[src/rtl/dyn_array_ctrl.sv]
// Run-time resizable DEPTH x WIDTH array with zero-fill on growth and bounds-checked access.
// Optional macro DYN_ARRAY_ERRCNT_EN adds a saturating error-response counter (err_cnt).
module dyn_array_ctrl #(
  parameter  int WIDTH = 8,
  parameter  int DEPTH = 16,
  localparam int AW    = $clog2(DEPTH),
  localparam int SW    = $clog2(DEPTH + 1)
) (
  input  logic             clk,
  input  logic             nreset,
  input  logic             cmd_valid,
  output logic             cmd_ready,
  input  logic [2:0]       cmd_op,
  input  logic [SW-1:0]    cmd_size,
  input  logic [AW-1:0]    cmd_addr,
  input  logic [WIDTH-1:0] cmd_wdata,
  output logic             rsp_valid,
  output logic             rsp_err,
  output logic [WIDTH-1:0] rsp_data,
  output logic [SW-1:0]    size,
`ifdef DYN_ARRAY_ERRCNT_EN
  output logic [7:0]       err_cnt,
`endif
  output logic             busy
);

  // Handshake: a command transfers on a rising edge where cmd_valid && cmd_ready.
  // Every accepted command yields exactly one single-cycle rsp_valid pulse; no backpressure.

  typedef enum logic {IDLE = 1'b0, FILL = 1'b1} state_t;

  localparam logic [2:0]    OP_ALLOC  = 3'd0;
  localparam logic [2:0]    OP_RESIZE = 3'd1;
  localparam logic [2:0]    OP_DELETE = 3'd2;
  localparam logic [2:0]    OP_WRITE  = 3'd3;
  localparam logic [2:0]    OP_READ   = 3'd4;
  localparam logic [SW-1:0] DEPTH_SZ  = SW'(DEPTH);

  state_t             state_q;
  logic [SW-1:0]      size_q;
  logic [SW-1:0]      fill_ptr_q;
  logic [SW-1:0]      target_q;
  logic               rsp_valid_q;
  logic               rsp_err_q;
  logic [WIDTH-1:0]   rsp_data_q;
  logic [WIDTH-1:0]   mem_q [DEPTH];

  logic               accept;
  logic               addr_ok;
  logic               mem_we_d;
  logic [AW-1:0]      mem_waddr_d;
  logic [WIDTH-1:0]   mem_wdata_d;

  assign cmd_ready = (state_q == IDLE);
  assign busy      = (state_q == FILL);
  assign accept    = cmd_valid && cmd_ready;
  assign addr_ok   = (SW'(cmd_addr) < size_q);
  assign rsp_valid = rsp_valid_q;
  assign rsp_err   = rsp_err_q;
  assign rsp_data  = rsp_data_q;
  assign size      = size_q;

  // Fill zeroing and WRITE share the single storage write port; they never overlap.
  always_comb begin
    mem_we_d    = 1'b0;
    mem_waddr_d = cmd_addr;
    mem_wdata_d = cmd_wdata;
    if (state_q == FILL) begin
      mem_we_d    = 1'b1;
      mem_waddr_d = fill_ptr_q[AW-1:0];
      mem_wdata_d = '0;
    end else if (accept && cmd_op == OP_WRITE && addr_ok) begin
      mem_we_d = 1'b1;
    end
  end

  always_ff @(posedge clk) begin
    if (mem_we_d) mem_q[mem_waddr_d] <= mem_wdata_d;
  end

  always_ff @(posedge clk or posedge nreset) begin
    if (nreset) begin
      state_q     <= IDLE;
      size_q      <= '0;
      fill_ptr_q  <= '0;
      target_q    <= '0;
      rsp_valid_q <= 1'b0;
      rsp_err_q   <= 1'b0;
      rsp_data_q  <= '0;
    end else begin
      rsp_valid_q <= 1'b0;
      rsp_err_q   <= 1'b0;
      rsp_data_q  <= '0;
      case (state_q)
        IDLE: begin
          if (cmd_valid) begin
            rsp_valid_q <= 1'b1;
            case (cmd_op)
              OP_ALLOC: begin
                if (cmd_size > DEPTH_SZ) begin
                  rsp_err_q <= 1'b1;
                end else if (cmd_size == '0) begin
                  size_q <= '0;
                end else begin
                  rsp_valid_q <= 1'b0;
                  fill_ptr_q  <= '0;
                  target_q    <= cmd_size;
                  state_q     <= FILL;
                end
              end
              OP_RESIZE: begin
                if (cmd_size > DEPTH_SZ) begin
                  rsp_err_q <= 1'b1;
                end else if (cmd_size <= size_q) begin
                  size_q <= cmd_size;
                end else begin
                  // Growth zeroes only the newly exposed tail; 0..size-1 are kept.
                  rsp_valid_q <= 1'b0;
                  fill_ptr_q  <= size_q;
                  target_q    <= cmd_size;
                  state_q     <= FILL;
                end
              end
              OP_DELETE: size_q <= '0;
              OP_WRITE:  rsp_err_q <= !addr_ok;
              OP_READ: begin
                if (addr_ok) rsp_data_q <= mem_q[cmd_addr];
                else         rsp_err_q  <= 1'b1;
              end
              default: rsp_err_q <= 1'b1;
            endcase
          end
        end
        FILL: begin
          if (fill_ptr_q == target_q - SW'(1)) begin
            size_q      <= target_q;
            rsp_valid_q <= 1'b1;
            state_q     <= IDLE;
          end else begin
            fill_ptr_q <= fill_ptr_q + SW'(1);
          end
        end
        default: state_q <= IDLE;
      endcase
    end
  end

`ifdef DYN_ARRAY_ERRCNT_EN
  logic [7:0] err_cnt_q;

  always_ff @(posedge clk or posedge nreset) begin
    if (nreset) begin
      err_cnt_q <= '0;
    end else if (accept && cmd_op == OP_ALLOC) begin
      err_cnt_q <= '0;
    end else if (rsp_valid_q && rsp_err_q && err_cnt_q != 8'hFF) begin
      err_cnt_q <= err_cnt_q + 8'd1;
    end
  end

  assign err_cnt = err_cnt_q;
`endif

endmodule

[config.mk]
export PLATFORM = ihp-sg13g2
export DESIGN_NAME = dyn_array_ctrl
export DESIGN_NICKNAME = d
export VERILOG_FILES = /design/src/rtl/dyn_array_ctrl.sv
export SDC_FILE = /design/constraint.sdc
export NUM_CORES = 1
export LEC_CHECK = 0
export BUFFER_PORTS_ARGS = -buffer_cell sg13g2_buf_2
export CELL_PAD_IN_SITES_DETAIL_PLACEMENT = 1
export CELL_PAD_IN_SITES_GLOBAL_PLACEMENT = 2
export CORE_ASPECT_RATIO = 0.8
export CORE_MARGIN = 24
export CORE_UTILIZATION = 44
export CTS_CLUSTER_DIAMETER = 80
export DETAILED_ROUTE_END_ITERATION = 6
export MAX_ROUTING_LAYER = Metal4
export PLACE_DENSITY_LB_ADDON = 0.1
export SLEW_MARGIN = 15
export SYNTH_ARGS = -nofsm -noshare
export SYNTH_HDL_FRONTEND = slang
export SYNTH_SLANG_ARGS = --single-unit
[constraint.sdc]
create_clock -name clk -period 1.72 [get_ports clk]
set_clock_uncertainty 0.2 [all_clocks]
set_input_delay 0.172 -clock clk [delete_from_list [all_inputs] [get_ports clk]]
set_output_delay 0.172 -clock clk [all_outputs]
set_load 0.01 [all_outputs]
==> results.ini, run 1 <==
[grt]
grt-ovfl-total = 0
grt_antenna_before_repair = 0
grt.total_usage_pct = 12.80
grt_pass1_wl_um = 61540
grt_pass1_vias = 8119
grt_max_degree = 17

[timing]
clock.fmax_mhz = 589.6
min_period_over_period_pct = 98.62
fanout_violations = 1
tightest_slew_ps = 361.1
rsz0062_at_grt = yes
relSlewSlack_pct = 85.60
period_minus_slack_ps = 1696
setup_violations = 0
hold_viol_final = 0
whs_ps = 90.22
finalSetupTns_ps = 0
maxSlewViolCount = 0
setup_ws_ps = 23.80

[cts]
cts-root-buf = buf_8
clockBufferDepth = 3
clkTransAtPathRegs_ps = 30
clock_latency_ps = 370
cts_tree = built
cts.sinks = 154
htreeDepth = 5
cts_made_buffers = 49

[logic_synthesis]
synthFlopType = dfrbpq_1
synth.largest_area_cell = dfrbpq_1
synth_compound_area_share_pct = 20.26
synthCells = 890
synth_area_sq_um = 16230
synth-simple-area-share_pct = 12.77
postSynthAreaPerCell_sq_um = 18.23
synth_mux_area_share_pct = 10.74
synth.area.top_cells = dfrbpq_1 (47%), mux4_1 (9.4%), a22oi_1 (9.2%)
synth.yosys.warnings = 1
yosysUniqueCellTypes = 38
synth_seq_cells = 154
ys_seq_area_share_pct = 46.50
netlist.area_leader.share_pct = 46.50
synth_comb_area_leader = compound AO/OA/AOI/OAI gates
synthXorXnorAreaFrac_pct = 0.4474

[finish]
mostFrequentLayoutCells = nand2_1 (158), o21ai_1 (152), dfrbpq_1 (152)
nets = 1203
syn_to_final_growth_pct = 20.16
nFillCells = 2325
insertedDiodeCount = 0
utilization_pct = 54.64
drive_gt1_share_pct = 13.68
final_common_cell = nand2_1

[routing]
drc = 0
wl_per_cell_um = 34.50
drt_iter0_drc = 417
ant_nets = 0
dr.pass1.iters = 4
vias = 7799
wl_um = 40840
vias_per_cell = 6.587

[placed_design]
io_buffers = 39
dpl_worst_slack_ps = 7.285
hpwlAfterDp_um = 30410
gp_congestion = 0.6023

[power_and_ir_drop]
seqPwrFrac_pct = 47.4
switchingPower_mw = 4.361
power_mw = 15.43
power_frac_comb_pct = 26.2
internal_power_mw = 11.07
ir_drop_uv = 10390
pwr_density_cell_nw_per_um2 = 791.2
clockPowerShare_pct = 26.3
swShare_pct = 28.27
power.leakage_nw = 1042

[worst_setup_path]
required_ps = 1760
worstReg2RegEnd = rsp_err
regToRegStartpoint = size[1]
cp.arrival_ps = 1730
end_kind = flip-flop
r2r_cells = 8
worst-setup-path-type = in2reg
cp-start-kind = input pin
rrSetupSlack_ps = 70
cp_max_fo = 8

[die]
dieArea_sq_um = 57740
ios = 40
start_util_pct = 45.47
die_w_um = 262.7
core-area_sq_um = 35690
n_tap_cell = 0
dieHeight_um = 219.8
rows = 44

[worst_hold_path]
hold_end = size[4]
hp-start = cmd_op[0]
min-delay-path-class = in2reg
worstHoldPathCells = 5

[status]
violations = max-fanout violations
status = complete, but fails checks

[flow_run]
cap_violations = 0

cell families (layout without fill, tap and decap cells):
kind of cell | count (synthesis) | after routing
AOI/OAI and AO/OA | 321 | 321
xor gates and xnor gates | 5 | 5
buffers and inverters | 105 | 272
DFF | 154 | 154
muxes | 52 | 52
other | 1 | 128
and+or+nand+nor | 252 | 252
power by group through the flow:
stage          clock network, mW  registers (mW)  logic [mW]
2_1_floorplan                  0            6.99        3.03
3_3_place_gp                   0            7.28        3.73
3_5_place_dp                   0            7.35        3.92
4_1_cts                     4.07            7.31        3.99
5_1_grt                     4.24            7.44        4.45
6_report                    4.06            7.32        4.05
timing repair:
item | in CTS | in global routing
hold buffers | 19 | 0
setup buffers | 0 | 16
hold endpoints to repair | 54 | 0
gates resized for setup | 0 | 17
setup endpoints to repair | 0 | 125
critical path: stages:
cell	delay (ps)
dlygate4sd3_1	360
buf_2	100
or3_1	170
or4_1	250
buf_8	100
buf_8	90
a21oi_2	190
buf_1	120
a22oi_1	70
o21ai_1	110
synth_stat cells (all sizes together) (4+ instances only):
master / number
a21oi: 21
a21o: 9
nor2: 10
nand2b: 14
a22oi: 137
nand4: 4
dfrbpq: 154
nand3: 8
o21ai: 152
nor2b: 21
inv: 11
nand3b: 5
nand2: 159
buf: 94
mux4: 40
or2: 7
mux2: 12
and2: 9
nor3: 4
how the worst max path moves through the flow:
stage	cells past startpoint	from	end	slack, ps
CTS	9	size[1]	mem_q[3][1]	3
floorplan	10	size[1]	mem_q[12][0]	170
global route	9	size[1]	mem_q[3][1]	-20
detailed placement	10	cmd_addr[1]	mem_q[8][1]	7
finish	10	cmd_op[2]	mem_q[9][2]	20
global placement	6	cmd_addr[0]	rsp_data[7]	20
per-layer routing:
layer   up-vias  routed length [um]  track usage (%)
Metal1     3874                   -                -
Metal2     3748               21000            21.94
Metal3      177               18770            15.50
Metal4        0                1071           0.2029
Metal5        -                   0                -
final cells by class:
cell class / instances / area, sq um / share of cell area (%)
flip-flops and latches: 154 / 7548 / 38.71
multi-input cells: 630 / 7180 / 36.82
repair buffers: 206 / 2239 / 11.48
clock buffers: 49 / 1504 / 7.714
tie cells: 128 / 929.0 / 4.764
inverters: 11 / 67.13 / 0.3443
clock inverters: 6 / 32.66 / 0.1675
per-stage QoR:
stage | cell area (sq um) | instances
after global placement | 17400 | 1095
after CTS | 19250 | 1169
final | 19500 | 1184
after global routing | 19500 | 1184
after detailed placement | 17400 | 1095
after floorplan | 17150 | 1017
flip-flops by register name, summed over array words and instances, names as in the netlist:
register,cells
busy,1
fill_ptr_q,5
mem_q,128
rsp_data,8
rsp_err,1
rsp_valid,1
size,5
target_q,5
No activity file was read; power rests on OpenSTA's default activity.
==> run 2: changes to the inputs <==
- PLACE_DENSITY: default -> 0.89
- PLACE_DENSITY_LB_ADDON: 0.1 -> default
==> run 2 against run 1 <==
The flow finishes with violations (negative hold slack, max-fanout violations). Critical path depth unchanged. Combinational power about the same. Design area up 0.46%. Core utilization up 0.25 points. Cell count up 0.59%. Wire length down 2.0%. Sequential power about the same. Clock power about the same. Largest cell class unchanged. Largest power group unchanged.
==> results.ini, run 2 (synthesis gave the netlist of run 1 again) <==
[timing]
relSlewSlack_pct = 86.01  ; +0.42 points
setup_violations = 0  ; unchanged
period_minus_slack_ps = 1680  ; -16.19 ps
setup_ws_ps = 39.98  ; +16.19 ps
rsz0062_at_grt = yes
min_period_over_period_pct = 97.68  ; -0.94 points
hold_viol_final = 1  ; +1
whs_ps = -1.750  ; -91.97 ps
tightest_slew_ps = 350.7  ; -10.44 ps
fanout_violations = 1  ; unchanged
clock.fmax_mhz = 595.2  ; +0.96%
maxSlewViolCount = 0  ; unchanged

[flow_run]
cap_violations = 0  ; unchanged

[die]
ios = 40  ; unchanged
die_w_um = 262.7  ; unchanged
n_tap_cell = 0  ; unchanged
dieArea_sq_um = 57740  ; unchanged
rows = 44  ; unchanged
core-area_sq_um = 35690  ; unchanged
start_util_pct = 45.47  ; unchanged
dieHeight_um = 219.8  ; unchanged

[worst_setup_path]
end_kind = flip-flop
path_buf_inv = 5  ; unchanged
r2r_cells = 9  ; +1
regToRegStartpoint = size[1]
worst-setup-path-type = in2reg
rrSetupSlack_ps = 70  ; about the same
critical_path.cell_chain = dlygate4sd3_1 > inv_2 > or3_1 > or4_1 > buf_8 > buf_8 > a21oi_2 > buf_2 > a22oi_1 > o21ai_1
crit_cells = 10  ; unchanged
crit_top_cell = buf_8
cp.arrival_ps = 1720  ; about the same
cp_slowest_cell = dlygate4sd3_1
required_ps = 1760  ; about the same
cp_top_family = buffers and inverters
cpPeakStageDelay_ps = 400  ; +40 ps
cp_max_fo = 8  ; unchanged
worstReg2RegEnd = mem_q[15][1]
cp-start-kind = input pin

[grt]
grt_antenna_before_repair = 0  ; unchanged
grt_pass1_vias = 8229  ; +1.4%
grt-ovfl-total = 0  ; unchanged
grt.total_usage_pct = 12.64  ; -0.15 points
grt_pass1_wl_um = 61000  ; -0.88%
grt_max_degree = 17  ; unchanged

[power_and_ir_drop]
power_mw = 15.43  ; about the same
ir_drop_uv = 13110  ; +26%
pwr_density_cell_nw_per_um2 = 787.8  ; -0.43%
power.leakage_nw = 1048  ; +0.55%

[finish]
largest_reg_flops = 128  ; unchanged
nets = 1210  ; +0.58%
utilization_pct = 54.89  ; +0.25 points
drive_gt1_share_pct = 14.78  ; +1.1 points
final_common_cell = nand2_1
regMostFlops = mem_q
mostFrequentLayoutCells = nand2_1 (158), o21ai_1 (152), dfrbpq_1 (152)
insertedDiodeCount = 0  ; unchanged
syn_to_final_growth_pct = 20.71
stdcell_area_sq_um = 19590  ; +0.46%
final_cells = 1191  ; +0.59%

[cts]
clockBufferDepth = 3  ; unchanged
clkTransAtPathRegs_ps = 30  ; about the same
htreeDepth = 5  ; unchanged
cts_made_buffers = 49  ; unchanged
cts.sinks = 154  ; unchanged
cts_tree = built
cts-root-buf = buf_8
clock_latency_ps = 370  ; about the same

[status]
violations = negative hold slack, max-fanout violations
status = complete, but fails checks

[routing]
drc = 0  ; unchanged
vias_per_cell = 6.537  ; -0.75%
dr.pass1.iters = 4  ; unchanged
drt_iter0_drc = 324  ; -22%
wl_um = 40040  ; -2.0%
vias = 7786  ; -0.17%
ant_nets = 0  ; unchanged
wl_per_cell_um = 33.62  ; -2.5%

[worst_hold_path]
min-delay-path-class = in2reg
worstHoldPathCells = 4  ; -1
hold_end = rsp_err
hp-start = cmd_op[1]

[placed_design]
hpwlAfterDp_um = 29990  ; -1.4%
gp_congestion = 0.5959  ; -1.1%
io_buffers = 39  ; unchanged
postPlaceCellArea_sq_um = 17470  ; +0.42%
dpl_worst_slack_ps = -59.18  ; -66.47 ps
place_inst = 1106  ; +1.0%

run 2: changes by cell type in the layout (fill, tap and decap cells not counted), sizes merged:
| cell | delta |
|---|---|
| dlygate4sd2 | +1 |
| buf | +10 |
| dlygate4sd3 | -4 |
run 2: worst max path at each step:
stage           startpoint            to  slack, ps
2_1_floorplan      size[1]  mem_q[12][0]        170
5_1_grt            size[1]   mem_q[0][4]        -40
6_report         cmd_valid   mem_q[6][6]         40
3_3_place_gp   cmd_addr[3]   rsp_data[0]         30
4_1_cts            size[0]   mem_q[0][2]          5
3_5_place_dp   cmd_addr[2]   mem_q[0][2]        -60
run 2: layout make-up:
| class | instances | area [sq um] |
|---|---|---|
| fill | 2276 | 16100 |
| timing repair buffer | 213 | 2315 |
| clock inverter | 6 | 32.66 |
| clock buffer | 49 | 1504 |
| multi-input combinational | 630 | 7192 |
| inverter | 11 | 67.13 |
| sequential | 154 | 7548 |
| tie | 128 | 929.0 |
run 2: metal layers:
layer	vias to the layer above	track usage [%]	wire length, um
Metal5	-	-	0
Metal4	0	0.06764	712
Metal3	136	15.78	19180
Metal2	3736	21.21	20160
Metal1	3914	-	-
run 2: worst reg2reg max path: stages, from the launching register on:
cell and delay, ps:
dfrbpq_1 180, nand2b_2 100, a221oi_1 160, or4_1 180, and2_2 190, buf_2 110, buf_8 80, buf_2 120
a22oi_1 100, o21ai_1 100
run 2: repair_timing:
| action | CTS | global route |
|---|---|---|
| gates cloned | 0 | 0 |
| setup buffers | 0 | 16 |
| hold buffers | 17 | 0 |
| pin swaps | 0 | 17 |
| hold endpoints to repair | 54 | 0 |
| resized for setup | 2 | 28 |
| endpoints found under the setup margin | 9 | 108 |
run 2: power by group:
part	internal (mW)	switching (mW)
Sequential	6.50	0.819
Clock	2.77	1.27
Combinational	1.83	2.24
Total	11.1	4.33
run 2: through the flow:
| stage | setup TNS (ps) | hold slack, ps |
|---|---|---|
| 2_1_floorplan | 0 | 73.13 |
| 3_3_place_gp | 0 | 81.42 |
| 3_5_place_dp | -121.3 | 90.13 |
| 4_1_cts | 0 | 4.762 |
| 5_1_grt | -174.3 | 7.734 |
| 6_report | 0 | -1.750 |
